[config.mk]
export PLATFORM = asap7
export DESIGN_NAME = control_unit_mc
export DESIGN_NICKNAME = d
export VERILOG_FILES = /design/src/rtl/control_unit_mc.sv
export SDC_FILE = /design/constraint.sdc
export NUM_CORES = 1
export LEC_CHECK = 0
export BUFFER_PORTS_ARGS = -buffer_cell BUFx3_ASAP7_75t_R
export CAP_MARGIN = 20
export CORE_MARGIN = 1
export CORE_UTILIZATION = 51
export CORNER = BC
export CTS_BUF_LIST = BUFx8_ASAP7_75t_R
export DETAILED_ROUTE_END_ITERATION = 8
export MAX_ROUTING_LAYER = M5
export PLACE_DENSITY = 0.79
export SYNTH_ARGS = -nofsm -noshare
export SYNTH_HDL_FRONTEND = slang
export SYNTH_SLANG_ARGS = --single-unit
export TNS_END_PERCENT = 10
[constraint.sdc]
# times in ps, capacitances in fF
create_clock -name Clock -period 200 [get_ports Clock]
set_clock_uncertainty 10 [all_clocks]
set_input_delay 0 -clock Clock [delete_from_list [all_inputs] [get_ports Clock]]
set_output_delay 0 -clock Clock [all_outputs]
set_load 2 [all_outputs]
[src/rtl/control_unit_mc.sv]
// Multi-cycle control FSM for the 16BitNotRISC datapath.
// Fetches, decodes and executes one instruction at a time; control outputs are registered.
module control_unit_mc #(
   parameter int unsigned IW        = 16,
   parameter int unsigned RA_W      = 4,
   parameter int unsigned DA_W      = 8,
   parameter int unsigned MEM_WAIT  = 1,
   parameter logic [2:0]  ALU_ADD   = 3'h1,
   parameter logic [2:0]  ALU_SUB   = 3'h2,
   parameter logic [2:0]  ALU_PASSA = 3'h0
) (
   input  logic            Clock,
   input  logic            Reset,
   input  logic [IW-1:0]   IM_DATA,
   input  logic            ALU_Z,
   output logic            PC_CLR,
   output logic            PC_IC,
   output logic            PC_LD,
   output logic [DA_W-1:0] PC_OFF,
   output logic [DA_W-1:0] D_ADDR,
   output logic            D_WR,
   output logic            RF_S,
   output logic            RF_W_EN,
   output logic [RA_W-1:0] RF_A_ADDR,
   output logic [RA_W-1:0] RF_B_ADDR,
   output logic [RA_W-1:0] RF_W_ADDR,
   output logic [2:0]      ALU_S,
   output logic            HALTED,
   output logic            ILLEGAL,
   output logic [3:0]      STATE
);

   localparam int unsigned CNT_W = (MEM_WAIT > 1) ? $clog2(MEM_WAIT) : 1;

   typedef enum logic [3:0] {
      S_INIT   = 4'd0,
      S_FETCH  = 4'd1,
      S_DECODE = 4'd2,
      S_LOAD_A = 4'd3,
      S_LOAD_B = 4'd4,
      S_STORE  = 4'd5,
      S_ADD    = 4'd6,
      S_SUB    = 4'd7,
      S_JMPZ   = 4'd8,
      S_HALT   = 4'd9
   } state_t;

   typedef struct packed {
      logic            pc_clr;
      logic            pc_ic;
      logic            jmpz;
      logic            d_wr;
      logic            rf_s;
      logic            rf_w_en;
      logic            halted;
      logic [DA_W-1:0] pc_off;
      logic [DA_W-1:0] d_addr;
      logic [RA_W-1:0] rf_a;
      logic [RA_W-1:0] rf_b;
      logic [RA_W-1:0] rf_w;
      logic [2:0]      alu_s;
   } ctrl_t;

   state_t           state_q, state_d;
   logic [IW-1:0]    ir_q, ir_d;
   logic [CNT_W-1:0] cnt_q, cnt_d;
   logic             illegal_q, illegal_d;
   ctrl_t            ctrl_q;
   logic [3:0]       opcode;

   // Moore control decode for a given state and instruction word
   function automatic ctrl_t decode(input state_t s, input logic [IW-1:0] ir);
      ctrl_t c;
      c = '0;
      case (s)
         S_INIT:   c.pc_clr = 1'b1;
         S_DECODE: c.pc_ic  = 1'b1;
         S_LOAD_A: begin
            c.d_addr = ir[RA_W+DA_W-1:RA_W];
            c.rf_w   = ir[RA_W-1:0];
         end
         S_LOAD_B: begin
            c.d_addr  = ir[RA_W+DA_W-1:RA_W];
            c.rf_w    = ir[RA_W-1:0];
            c.rf_s    = 1'b1;
            c.rf_w_en = 1'b1;
         end
         S_STORE: begin
            c.rf_a   = ir[IW-5 -: RA_W];
            c.d_addr = ir[DA_W-1:0];
            c.d_wr   = 1'b1;
         end
         S_ADD, S_SUB: begin
            c.rf_a    = ir[IW-5 -: RA_W];
            c.rf_b    = ir[IW-5-RA_W -: RA_W];
            c.rf_w    = ir[RA_W-1:0];
            c.rf_w_en = 1'b1;
            c.alu_s   = (s == S_ADD) ? ALU_ADD : ALU_SUB;
         end
         S_JMPZ: begin
            c.rf_a   = ir[IW-5 -: RA_W];
            c.alu_s  = ALU_PASSA;
            c.pc_off = ir[DA_W-1:0];
            c.jmpz   = 1'b1;
         end
         S_HALT:   c.halted = 1'b1;
         default:  ;
      endcase
      return c;
   endfunction

   assign opcode = ir_q[IW-1 -: 4];

   // Next-state logic
   always_comb begin
      state_d   = state_q;
      ir_d      = ir_q;
      cnt_d     = cnt_q;
      illegal_d = illegal_q;
      case (state_q)
         S_INIT:   state_d = S_FETCH;
         S_FETCH: begin
            ir_d    = IM_DATA;
            state_d = S_DECODE;
         end
         S_DECODE: begin
            case (opcode)
               4'd0: state_d = S_FETCH;
               4'd1: state_d = S_STORE;
               4'd2: begin
                  state_d = S_LOAD_A;
                  cnt_d   = CNT_W'(MEM_WAIT - 1);
               end
               4'd3: state_d = S_ADD;
               4'd4: state_d = S_SUB;
               4'd5: state_d = S_HALT;
               4'd6: state_d = S_JMPZ;
               default: begin
                  state_d   = S_FETCH;
                  illegal_d = 1'b1;
               end
            endcase
         end
         S_LOAD_A: begin
            if (cnt_q == '0) state_d = S_LOAD_B;
            else             cnt_d   = cnt_q - CNT_W'(1);
         end
         S_LOAD_B, S_STORE, S_ADD, S_SUB, S_JMPZ: state_d = S_FETCH;
         S_HALT:   state_d = S_HALT;
         default:  state_d = S_INIT;
      endcase
   end

   // State, IR and output registers; outputs track the state being entered
   always_ff @(posedge Clock) begin
      if (Reset) begin
         state_q   <= S_INIT;
         ir_q      <= '0;
         cnt_q     <= '0;
         illegal_q <= 1'b0;
         ctrl_q    <= decode(S_INIT, IW'(0));
      end else begin
         state_q   <= state_d;
         ir_q      <= ir_d;
         cnt_q     <= cnt_d;
         illegal_q <= illegal_d;
         ctrl_q    <= decode(state_d, ir_d);
      end
   end

   assign PC_CLR    = ctrl_q.pc_clr;
   assign PC_IC     = ctrl_q.pc_ic;
   assign PC_LD     = ctrl_q.jmpz & ALU_Z;
   assign PC_OFF    = ctrl_q.pc_off;
   assign D_ADDR    = ctrl_q.d_addr;
   assign D_WR      = ctrl_q.d_wr;
   assign RF_S      = ctrl_q.rf_s;
   assign RF_W_EN   = ctrl_q.rf_w_en;
   assign RF_A_ADDR = ctrl_q.rf_a;
   assign RF_B_ADDR = ctrl_q.rf_b;
   assign RF_W_ADDR = ctrl_q.rf_w;
   assign ALU_S     = ctrl_q.alu_s;
   assign HALTED    = ctrl_q.halted;
   assign ILLEGAL   = illegal_q;
   assign STATE     = state_q;

endmodule

==> flow_metrics.env, run 1 <==
export IMPL_grt_util_all_layers_pct=9.991
export IMPL_synth_seq_area_share_pct=47.46
export IMPL_placed_cells=385
export IMPL_rsz0062_at_grt="yes"
export IMPL_holdWs_ps=0.7232
export IMPL_htreeDepth=3
export IMPL_path_buf_inv=0
export IMPL_clkSinkCount=58
export IMPL_wirelength_um=616
export IMPL_portBuffers=60
export IMPL_viasPerCell=5.433
export IMPL_fill_cells=342
export IMPL_vdd_ir_drop_max_mv=5.429
export IMPL_worstPathCellList="XOR2x1 > AO32x1 > AO21x2 > OR3x1 > OA211x2 > AND2x4"
export IMPL_syn_cell_area_um2=35.63
export IMPL_overflow=0
export IMPL_area_growth_pct=32.36
export IMPL_ant_nets=0
export IMPL_finalNetCount=390
export IMPL_setup_viol=16
export IMPL_rr_worst_depth=6
export IMPL_numCtsBuffers=9
export IMPL_avgSynthCellArea_um2=0.1268
export IMPL_die_x_um=10.36
export IMPL_fp_dieH_um=10.36
export IMPL_violations="negative setup slack"
export IMPL_ff2ff_setup_slack_ps=-9
export IMPL_gp_congestion=0.5627
export IMPL_pin_count=62
export IMPL_worstPathRequired_ps=224
export IMPL_yosysWarningCount=1
export IMPL_end_kind="flip-flop"
export IMPL_cts_root_buf="BUFx8"
export IMPL_cp_startpoint="ir_q[14]$_SDFFE_PP0P_"
export IMPL_critPathMaxStageDelay_ps=47
export IMPL_row_count=30
export IMPL_critPathCapture="RF_W_ADDR[1]$_SDFF_PP0_"
export IMPL_clk_latency_ps=39
export IMPL_hold_viol=0
export IMPL_synth_seq_cells=58
export IMPL_vias=2358
export IMPL_power_density_nw_per_um2=23240
export IMPL_fmax_mhz=4786
export IMPL_drc=0
export IMPL_reg2reg_to="RF_W_ADDR[1]$_SDFF_PP0_"
export IMPL_worstSetupPathType="reg2reg"
export IMPL_syn_inst=281
export IMPL_worst_pin_slew_ps=59.93
export IMPL_grt_pass1_vias=2366
export IMPL_ys_types=30
export IMPL_wl_per_cell_um=1.419
export IMPL_period_share_pct=104.5
export IMPL_r2r_start="ir_q[14]$_SDFFE_PP0P_"
export IMPL_status="complete, but fails checks"
export IMPL_synth_fp_nets=300
export IMPL_drive_gt1_share_pct=58.02
export IMPL_crit_slowest_cell="DFFHQNx1"
export IMPL_grt_pass1_wl_um=1046
export IMPL_dpl_hpwl_um=460
export IMPL_fin_ws_ps=-8.964
export IMPL_maxSlewHeadroom_pct=81.27
export IMPL_drtPass1Iterations=3
export IMPL_power_total_mw=1.096
export IMPL_cap_violations=0
export IMPL_wirelength_m2_um=232
export IMPL_layout_min_cycle_time_ps=209.0
export IMPL_die_area_um2=107.3
export IMPL_core_um2=67.36
export IMPL_clk_pin_slew_ps=10
export IMPL_wl_m4_um=47
export IMPL_power_leakage_nw=33.14
export IMPL_crit_family="compound AO/OA/AOI/OAI gates"
export IMPL_routed_wl_m3_um=304
export IMPL_antennaDiodeCount=0
export IMPL_grt_max_degree=17
export IMPL_dp_slack_ps=-8.980
export IMPL_cts_path_max_buffers=2
export IMPL_startpoint_type="flip-flop"
export IMPL_final_max_slew_viol_count=0
export IMPL_path_depth=6
export IMPL_start_util_pct=52.90
export IMPL_hold_class="in2reg"
export IMPL_cp_arrival_ps=233
export IMPL_fin_cells=434
export IMPL_cts_tree="done"
export IMPL_drt_first_iter_violations=58
export IMPL_crit_fanout=6
==> layout make-up <==
| cell class | count | area (µm²) | area share [%] |
|---|---|---|---|
| Tie cell | 1 | 0.04374 | 0.09274 |
| Inverter | 47 | 2.114 | 4.482 |
| Clock inverter | 2 | 0.1458 | 0.3091 |
| Clock buffer | 12 | 2.100 | 4.451 |
| Sequential cell | 58 | 16.94 | 35.92 |
| Timing Repair Buffer | 119 | 10.22 | 21.67 |
| Multi-Input combinational cell | 135 | 13.85 | 29.37 |
| Tap cell | 60 | 1.750 | 3.709 |
==> layout by cell type, fill, tap and decap left out, types with 2 or more instances in the layout <==
| master | count |
|---|---|
| BUFx8 | 12 |
| BUFx3 | 81 |
| INVx2 | 2 |
| AND2x2 | 31 |
| DFFHQNx2 | 2 |
| INVx1 | 45 |
| AO21x2 | 2 |
| AND3x2 | 2 |
| BUFx6f | 5 |
| NAND2x1 | 4 |
| BUFx2 | 33 |
| AO21x1 | 12 |
| AND2x4 | 9 |
| AND3x1 | 13 |
| AND5x2 | 2 |
| OAI21x1 | 2 |
| OA211x2 | 8 |
| DFFHQNx1 | 56 |
| OA21x2 | 18 |
| INVx4 | 2 |
| OR2x2 | 4 |
| OR3x1 | 3 |
| NOR2x1 | 16 |
==> state kept, by name (all words and copies together), names as in the netlist <==
name,flops
ALU_S,2
D_ADDR,8
D_WR,1
HALTED,1
ILLEGAL,1
PC_CLR,1
PC_IC,1
PC_OFF,8
RF_A_ADDR,4
RF_B_ADDR,4
RF_S,1
RF_W_ADDR,4
RF_W_EN,1
STATE,4
ctrl_q,1
ir_q,16
==> report_power, final <==
group / switching, mW / internal, mW
clock: 0.164 / 0.274
sequential: 0.0117 / 0.464
combinational: 0.0815 / 0.101
==> what timing repair did <==
item / in CTS / in global routing
setup buffers: 0 / 2
resized for setup: 2 / 5
hold endpoints to repair: 46 / 0
pin swaps: 9 / 3
setup endpoints to repair: 19 / 28
hold buffers: 33 / 0
==> stage by stage <==
stage | TNS (ps) | utilization [%] | instance area, µm²
floorplan | -132.3 | - | 35.85
global placement | -70.24 | 62.53 | 42.12
detailed placement | -110.4 | 62.53 | 42.12
CTS | -76.20 | 69.48 | 46.80
global route | -171.8 | 70.02 | 47.17
finish | -83.09 | 70.02 | 47.17
==> worst reg2reg max path: cells and delay by family, from the launching register on <==
family,cells,stage delay [ps]
compound gates,3,83
simple gates,2,42
xor+xnor,1,23
flops,1,47
==> layer usage <==
metal	vias up	part of all wire, %	GRT usage [%]
M2	1191	38	15.54
M3	109	49	15.27
M7	-	0	-
M1	1022	-	-
M5	0	5.0	4.139
M6	0	0	-
M4	36	7.6	2.678
==> logic make-up (layout without fill, tap and decap cells) <==
kind of cell / count (synthesis) / after routing / synth area share (%)
AOI/OAI and AO/OA: 46 / 46 / 13.50
xor gates and xnor gates: 2 / 2 / 0.9411
buffers and inverters: 87 / 180 / 14.32
DFF: 58 / 58 / 47.46
other: 1 / 1 / 0.1227
and+or+nand+nor: 87 / 87 / 23.65
==> synth_stat cells (all sizes together) <==
library cell	count	area, µm²
AND2	41	4.141
AND3	15	1.312
AND4	1	0.1021
AND5	2	0.4082
AO21	14	1.254
AO32	1	0.1166
AO33	1	0.1458
AOI21	1	0.1166
AOI211	1	0.1750
BUF	40	2.989
DFFHQN	58	16.91
INV	47	2.114
NAND2	4	0.3499
NOR2	16	1.400
OA21	18	1.837
OA211	8	0.9331
OAI21	2	0.2333
OR2	4	0.3499
OR3	3	0.2624
OR4	1	0.1021
TIELO	1	0.04374
XOR2	2	0.3353
==> worst min-delay path by stage <==
stage / end / cells after the start / from
floorplan: STATE[1]$_SDFF_PP0_ / 1 / Reset
global placement: STATE[1]$_SDFF_PP0_ / 2 / Reset
detailed placement: STATE[1]$_SDFF_PP0_ / 2 / Reset
CTS: ir_q[7]$_SDFF_PP0_ / 4 / IM_DATA[7]
global route: ir_q[7]$_SDFF_PP0_ / 4 / IM_DATA[7]
finish: PC_OFF[7]$_SDFF_PP0_ / 4 / IM_DATA[7]
Power figures use the tool's default switching activity.
==> run 2: changes to the inputs <==
--- a/config.mk
+++ b/config.mk
@@ -5,15 +5,16 @@
 export SDC_FILE = /design/constraint.sdc
 export NUM_CORES = 1
 export LEC_CHECK = 0
+export ABC_AREA = 1
 export BUFFER_PORTS_ARGS = -buffer_cell BUFx3_ASAP7_75t_R
 export CAP_MARGIN = 20
 export CORE_MARGIN = 1
-export CORE_UTILIZATION = 51
+export CORE_UTILIZATION = 50
 export CORNER = BC
 export CTS_BUF_LIST = BUFx8_ASAP7_75t_R
 export DETAILED_ROUTE_END_ITERATION = 8
 export MAX_ROUTING_LAYER = M5
-export PLACE_DENSITY = 0.79
+export PLACE_DENSITY = 0.77
 export SYNTH_ARGS = -nofsm -noshare
 export SYNTH_HDL_FRONTEND = slang
 export SYNTH_SLANG_ARGS = --single-unit
==> flow_metrics.env, run 2 <==
export IMPL_syn_inst=319
export IMPL_hold_viol=0
export IMPL_row_count=31
export IMPL_comb_power_share_pct=39.6
export IMPL_synthArstFlopShare_pct=0
export IMPL_dpl_hpwl_um=510.5
export IMPL_cp_startpoint="STATE[3]$_SDFF_PP0_"
export IMPL_top_register="ir_q"
export IMPL_rsz0062_at_grt="yes"
export IMPL_hold_class="in2reg"
export IMPL_largest_reg_flops=16
export IMPL_ys_types=23
export IMPL_switchingPower_mw=0.4936
export IMPL_synth_seq_cells=58
export IMPL_violations="negative setup slack"
export IMPL_crit_family="simple AND/OR/NAND/NOR gates"
export IMPL_sequentialPowerShare_pct=33.9
export IMPL_synth_top_area_share_pct=44.77
export IMPL_fin_tns_setup_ps=-88.69
export IMPL_power_frac_clock_pct=26.5
export IMPL_vdd_ir_drop_max_mv=7.955
export IMPL_power_leakage_nw=36.42
export IMPL_ant_nets=0
export IMPL_fmax_mhz=4833
export IMPL_cap_violations=0
export IMPL_clkSinkCount=58
export IMPL_portBuffers=60
export IMPL_layout_commonest_cell="BUFx3"
export IMPL_fin_util_pct=73.87
export IMPL_period_share_pct=103.5
export IMPL_synthAdderAreaFrac_pct=0
export IMPL_avgSynthCellArea_um2=0.1184
export IMPL_synth_simple_area_share_pct=26.82
export IMPL_clk_pin_slew_ps=11
export IMPL_finalNetCount=472
export IMPL_cts_root_buf="BUFx8"
export IMPL_crit_fanout=8
export IMPL_netlist_top_cells_area="DFFHQNx1, NOR2x1, INVx1, BUFx2, AOI21x1"
export IMPL_grt_util_all_layers_pct=10.20
export IMPL_yosysWarningCount=1
export IMPL_core_um2=72.32
export IMPL_drive_gt1_share_pct=50.00
export IMPL_maxSlewHeadroom_pct=83.12
export IMPL_setup_viol=22
export IMPL_die_x_um=10.69
export IMPL_cp_common_cell="NAND2x2"
export IMPL_drt_first_iter_violations=41
export IMPL_startpoint_type="flip-flop"
export IMPL_viasPerCell=5.106
export IMPL_synth_compound_area_share_pct=11.46
export IMPL_cts_path_max_buffers=2
export IMPL_numCtsBuffers=9
export IMPL_cp_arrival_ps=233
export IMPL_swShare_pct=31.92
export IMPL_worstPathRequired_ps=226
export IMPL_r2r_start="STATE[3]$_SDFF_PP0_"
export IMPL_cts_tree="done"
export IMPL_drc=0
export IMPL_worstSetupPathType="reg2reg"
export IMPL_syn_cell_area_um2=37.78
export IMPL_fp_dieH_um=10.69
export IMPL_crit_slowest_cell="DFFHQNx2"
export IMPL_status="complete, but fails checks"
export IMPL_synth_xor_xnor_area_share_pct=0.8491
export IMPL_die_area_um2=114.3
export IMPL_worst_pin_slew_ps=54.01
export IMPL_fin_ws_ps=-6.912
export IMPL_end_kind="flip-flop"
export IMPL_path_buf_inv=2
export IMPL_vias=2655
export IMPL_synth_fp_nets=338
export IMPL_synthTopCellsByCount="INVx1, NOR2x1, DFFHQNx1"
export IMPL_grt_max_degree=14
export IMPL_synth_ff_type="DFFHQNx1"
export IMPL_htreeDepth=3
export IMPL_wl_per_cell_um=1.294
export IMPL_area_growth_pct=41.41
export IMPL_final_max_slew_viol_count=0
export IMPL_synth_seq_area_share_pct=44.77
export IMPL_start_util_pct=52.24
export IMPL_gp_congestion=0.5566
export IMPL_layout_common_cells="BUFx3, INVx1, NOR2x1"
export IMPL_p_int_mw=1.053
export IMPL_drtPass1Iterations=3
export IMPL_synth_comb_area_leader="simple AND/OR/NAND/NOR gates"
export IMPL_ff2ff_setup_slack_ps=-7
export IMPL_grt_pass1_vias=2592
export IMPL_pin_count=62
export IMPL_worstPathCellList="NAND2x2 > NOR3x2 > BUFx3 > AOI21x1 > NOR2x2 > NAND2x2 > NAND2x2 > BUFx6f > AOI21x1 > NOR2x1"
export IMPL_layout_min_cycle_time_ps=206.9
export IMPL_power_density_nw_per_um2=28950
export IMPL_worstHoldStart="IM_DATA[4]"
export IMPL_clk_latency_ps=39
export IMPL_critPathMaxStageDelay_ps=51
export IMPL_yosysTopAreaCell="DFFHQNx1"
export IMPL_antennaDiodeCount=0
export IMPL_wirelength_um=673
export IMPL_grt_pass1_wl_um=1117
export IMPL_overflow=0
export IMPL_post_synth_top_count_cell="INVx1"
[run 2: cell types whose count changed after synthesis, sizes merged, moves of 8 or more]
cell	delta
OA21	-9
AND2	-26
AOI21	+11
INV	+25
NAND2	+14
NOR2	+51
OA211	-8
AND3	-13
[run 2: per-stage QoR]
| step | hold WS [ps] | total power, mW | setup WS (ps) | instances | area [µm²] |
|---|---|---|---|---|---|
| detailed placement | 6.266 | 1.094 | -16.15 | 462 | 47.56 |
| finish | 2.538 | 1.546 | -6.912 | 520 | 53.42 |
| floorplan | -4.428 | 0.8826 | -35.97 | 319 | 37.78 |
| global placement | 6.152 | 1.089 | -10.59 | 462 | 47.56 |
| CTS | 0.09494 | 1.540 | -8.025 | 518 | 53.07 |
| global route | 1.957 | 1.589 | -12.99 | 520 | 53.42 |
[run 2: final cells by class]
type	count	area, µm²
Timing Repair Buffer	160	13.97
Multi-Input combinational cell	151	15.15
Clock buffer	10	1.750
Inverter	72	3.353
Tie cell	1	0.04374
Sequential cell	58	16.96
Tap cell	62	1.808
Clock inverter	6	0.3937
Fill cell	348	18.90
[run 2: final timing paths]
path	endpoint	depth (start not counted)
max	D_ADDR[4]$_SDFF_PP0_	10
min	ir_q[4]$_SDFF_PP0_	6
max reg2reg	D_ADDR[4]$_SDFF_PP0_	10
min reg2reg	ILLEGAL$_SDFFE_PP0P_	2
[run 2: cell families (layout without fill, tap and decap cells)]
group,Yosys count,after routing
AOI/OAI and AO/OA,42,42
xor gates and xnor gates,2,2
buffers and inverters,109,248
DFF,58,58
other,1,1
and+or+nand+nor,107,107
[run 2: timing repair]
item,CTS,global route
pin swaps,6,7
hold buffers,34,0
endpoints found under the setup margin,31,38
setup buffers,6,2
hold endpoints to repair,48,0
gates cloned,0,0
gates resized for setup,12,4
[run 2: power by group through the flow]
stage / clock, mW / sequential [mW] / combinational, mW
floorplan: 0 / 0.535 / 0.347
global placement: 0 / 0.536 / 0.552
detailed placement: 0 / 0.537 / 0.557
CTS: 0.412 / 0.524 / 0.604
global route: 0.427 / 0.525 / 0.637
finish: 0.410 / 0.524 / 0.613
[run 2: routing by layer]
layer | global-route usage, % | part of all wire, % | vias to the layer above | routed length [µm]
M7 | - | 0 | - | 0
M6 | - | 0 | 0 | 0
M5 | 3.301 | 4.5 | 0 | 30
M4 | 3.390 | 10 | 38 | 68
M3 | 16.06 | 49 | 127 | 327
M2 | 15.47 | 37 | 1324 | 246
M1 | - | - | 1166 | -
[run 2: worst register-to-register path, stage by stage, from the launching register on]
cell	delay (ps)
DFFHQNx2	51
NAND2x2	19
NOR3x2	17
BUFx3	18
AOI21x1	17
NOR2x2	14
NAND2x2	11
NAND2x2	9
BUFx6f	16
AOI21x1	12
NOR2x1	9
==> run 3: changes to the inputs <==
--- a/config.mk
+++ b/config.mk
@@ -5,7 +5,6 @@
 export SDC_FILE = /design/constraint.sdc
 export NUM_CORES = 1
 export LEC_CHECK = 0
-export ABC_AREA = 1
 export BUFFER_PORTS_ARGS = -buffer_cell BUFx3_ASAP7_75t_R
 export CAP_MARGIN = 20
 export CORE_MARGIN = 1
==> flow_metrics.env, run 3 (same netlist as run 1, synthesis figures left out) <==
export IMPL_status="complete, but fails checks"
export IMPL_violations="negative setup slack"
export IMPL_core_um2=67.80
export IMPL_fin_ws_ps=-5.992
export IMPL_fp_dieH_um=10.44
export IMPL_maxSlewHeadroom_pct=85.60
export IMPL_wl_m4_um=61
export IMPL_grt_util_all_layers_pct=9.982
export IMPL_clk_pin_slew_ps=10
export IMPL_cts_tree="done"
export IMPL_fin_cells=436
export IMPL_period_share_pct=103.0
export IMPL_drive_gt1_share_pct=58.51
export IMPL_grt_pass1_vias=2398
export IMPL_drc=0
export IMPL_wirelength_m2_um=229
export IMPL_multi_input_area_um2=13.82
export IMPL_power_leakage_nw=33.07
export IMPL_path_buf_inv=0
export IMPL_finalNetCount=391
export IMPL_wirelength_um=632
export IMPL_cp_arrival_ps=230
export IMPL_largest_reg_flops=16
export IMPL_placed_cells=385
export IMPL_drt_first_iter_violations=25
export IMPL_grt_pass1_wl_um=1057
export IMPL_startpoint_type="flip-flop"
export IMPL_cap_violations=0
export IMPL_die_area_um2=109.0
export IMPL_regArea_um2=16.94
export IMPL_area_growth_pct=32.40
export IMPL_final_max_slew_viol_count=0
export IMPL_layout_commonest_cell="BUFx3"
export IMPL_cts_path_max_buffers=2
export IMPL_top_register="ir_q"
export IMPL_portBuffers=60
export IMPL_fin_area_um2=47.18
export IMPL_clk_latency_ps=39
export IMPL_clkSinkCount=58
export IMPL_start_util_pct=52.56
export IMPL_fmax_mhz=4855
export IMPL_hold_class="in2reg"
export IMPL_wl_per_cell_um=1.450
export IMPL_numCtsBuffers=9
export IMPL_vias=2387
export IMPL_viasPerCell=5.475
export IMPL_setup_viol=12
export IMPL_htreeDepth=3
export IMPL_drtPass1Iterations=3
export IMPL_pin_count=62
export IMPL_dpl_hpwl_um=460.9
export IMPL_critPathMaxStageDelay_ps=44
export IMPL_rsz0062_at_grt="yes"
export IMPL_dpl_instance_area_um2=42.18
export IMPL_row_count=30
export IMPL_hold_viol=0
export IMPL_fin_tns_setup_ps=-44.85
export IMPL_power_total_mw=1.093
export IMPL_end_kind="flip-flop"
export IMPL_crit_slowest_cell="DFFHQNx1"
export IMPL_ant_nets=0
export IMPL_cts_root_buf="BUFx8"
export IMPL_power_density_nw_per_um2=23170
export IMPL_crit_family="compound AO/OA/AOI/OAI gates"
export IMPL_die_x_um=10.44
export IMPL_fill_cells=333
export IMPL_layout_min_cycle_time_ps=206.0
export IMPL_grt_max_degree=20
export IMPL_layout_common_cells="BUFx3, DFFHQNx1, INVx1"
export IMPL_worst_pin_slew_ps=46.09
export IMPL_worstPathRequired_ps=224
export IMPL_antennaDiodeCount=0
export IMPL_worstPathCellList="XOR2x1 > AO32x1 > AO21x2 > OR3x1 > OA211x2 > AND2x4"
export IMPL_crit_fanout=6
export IMPL_routed_wl_m3_um=312
export IMPL_vdd_ir_drop_max_mv=5.047
export IMPL_overflow=0
export IMPL_worstSetupPathType="reg2reg"
export IMPL_gp_congestion=0.6099
-- run 3: cell type report --
class / instances / area share [%]
timing repair buffer: 120 / 21.69
clock inverter: 3 / 0.3708
sequential: 58 / 35.91
tie: 1 / 0.09271
tap: 60 / 3.708
clock buffer: 12 / 4.450
multi-input combinational: 135 / 29.30
inverter: 47 / 4.481
-- run 3: final timing paths --
kind	startpoint	endpoint	slack, ps	cells after the start
worst min register to register	ILLEGAL$_SDFFE_PP0P_	ILLEGAL$_SDFFE_PP0P_	37	2
worst max-delay path	ir_q[14]$_SDFFE_PP0P_	RF_W_ADDR[3]$_SDFF_PP0_	-6	6
worst min-delay path	IM_DATA[0]	ir_q[0]$_SDFF_PP0_	4	5
worst max register to register	ir_q[14]$_SDFFE_PP0P_	RF_W_ADDR[3]$_SDFF_PP0_	-6	6
-- run 3: through the flow --
step | utilization [%] | hold slack, ps | setup slack [ps]
after detailed placement | 62.22 | 1.120 | -9.886
after CTS | 69.40 | 2.915 | -4.581
after global routing | 69.59 | 3.705 | -10.32
after floorplan | - | -13.62 | -8.494
after global placement | 62.22 | 0.3603 | -6.920
final | 69.59 | 4.310 | -5.992
-- run 3: timing repair --
| action | CTS | global route |
|---|---|---|
| cloned | 0 | 0 |
| pin swaps | 3 | 7 |
| setup buffers | 1 | 1 |
| hold buffers | 34 | 0 |
| hold endpoints to repair | 46 | 0 |
| setup endpoints to repair | 16 | 25 |
| resized for setup | 2 | 3 |
-- run 3: report_power, final --
| group | internal (mW) | switching (mW) | leakage, nW | total [mW] |
|---|---|---|---|---|
| clock | 0.274 | 0.162 | 1.92 | 0.436 |
| combinational | 0.0996 | 0.0822 | 21.6 | 0.182 |
| sequential | 0.464 | 0.0107 | 9.58 | 0.475 |
| total | 0.838 | 0.255 | 33.1 | 1.09 |
-- run 3: per-layer routing --
layer  up-vias  GRT usage [%]  share of wire (%)
M7           -              -                  0
M6           0              -                  0
M5           0          3.169                4.6
M4          36          4.407                9.7
M3         125          15.51                 49
M2        1202          14.54                 36
M1        1024              -                  -
-- run 3: tightest hold or removal path, cell delays in order --
cell and delay, ps:
BUFx2 11, BUFx3 11, AO21x1 15, BUFx3 14, AND2x2 13
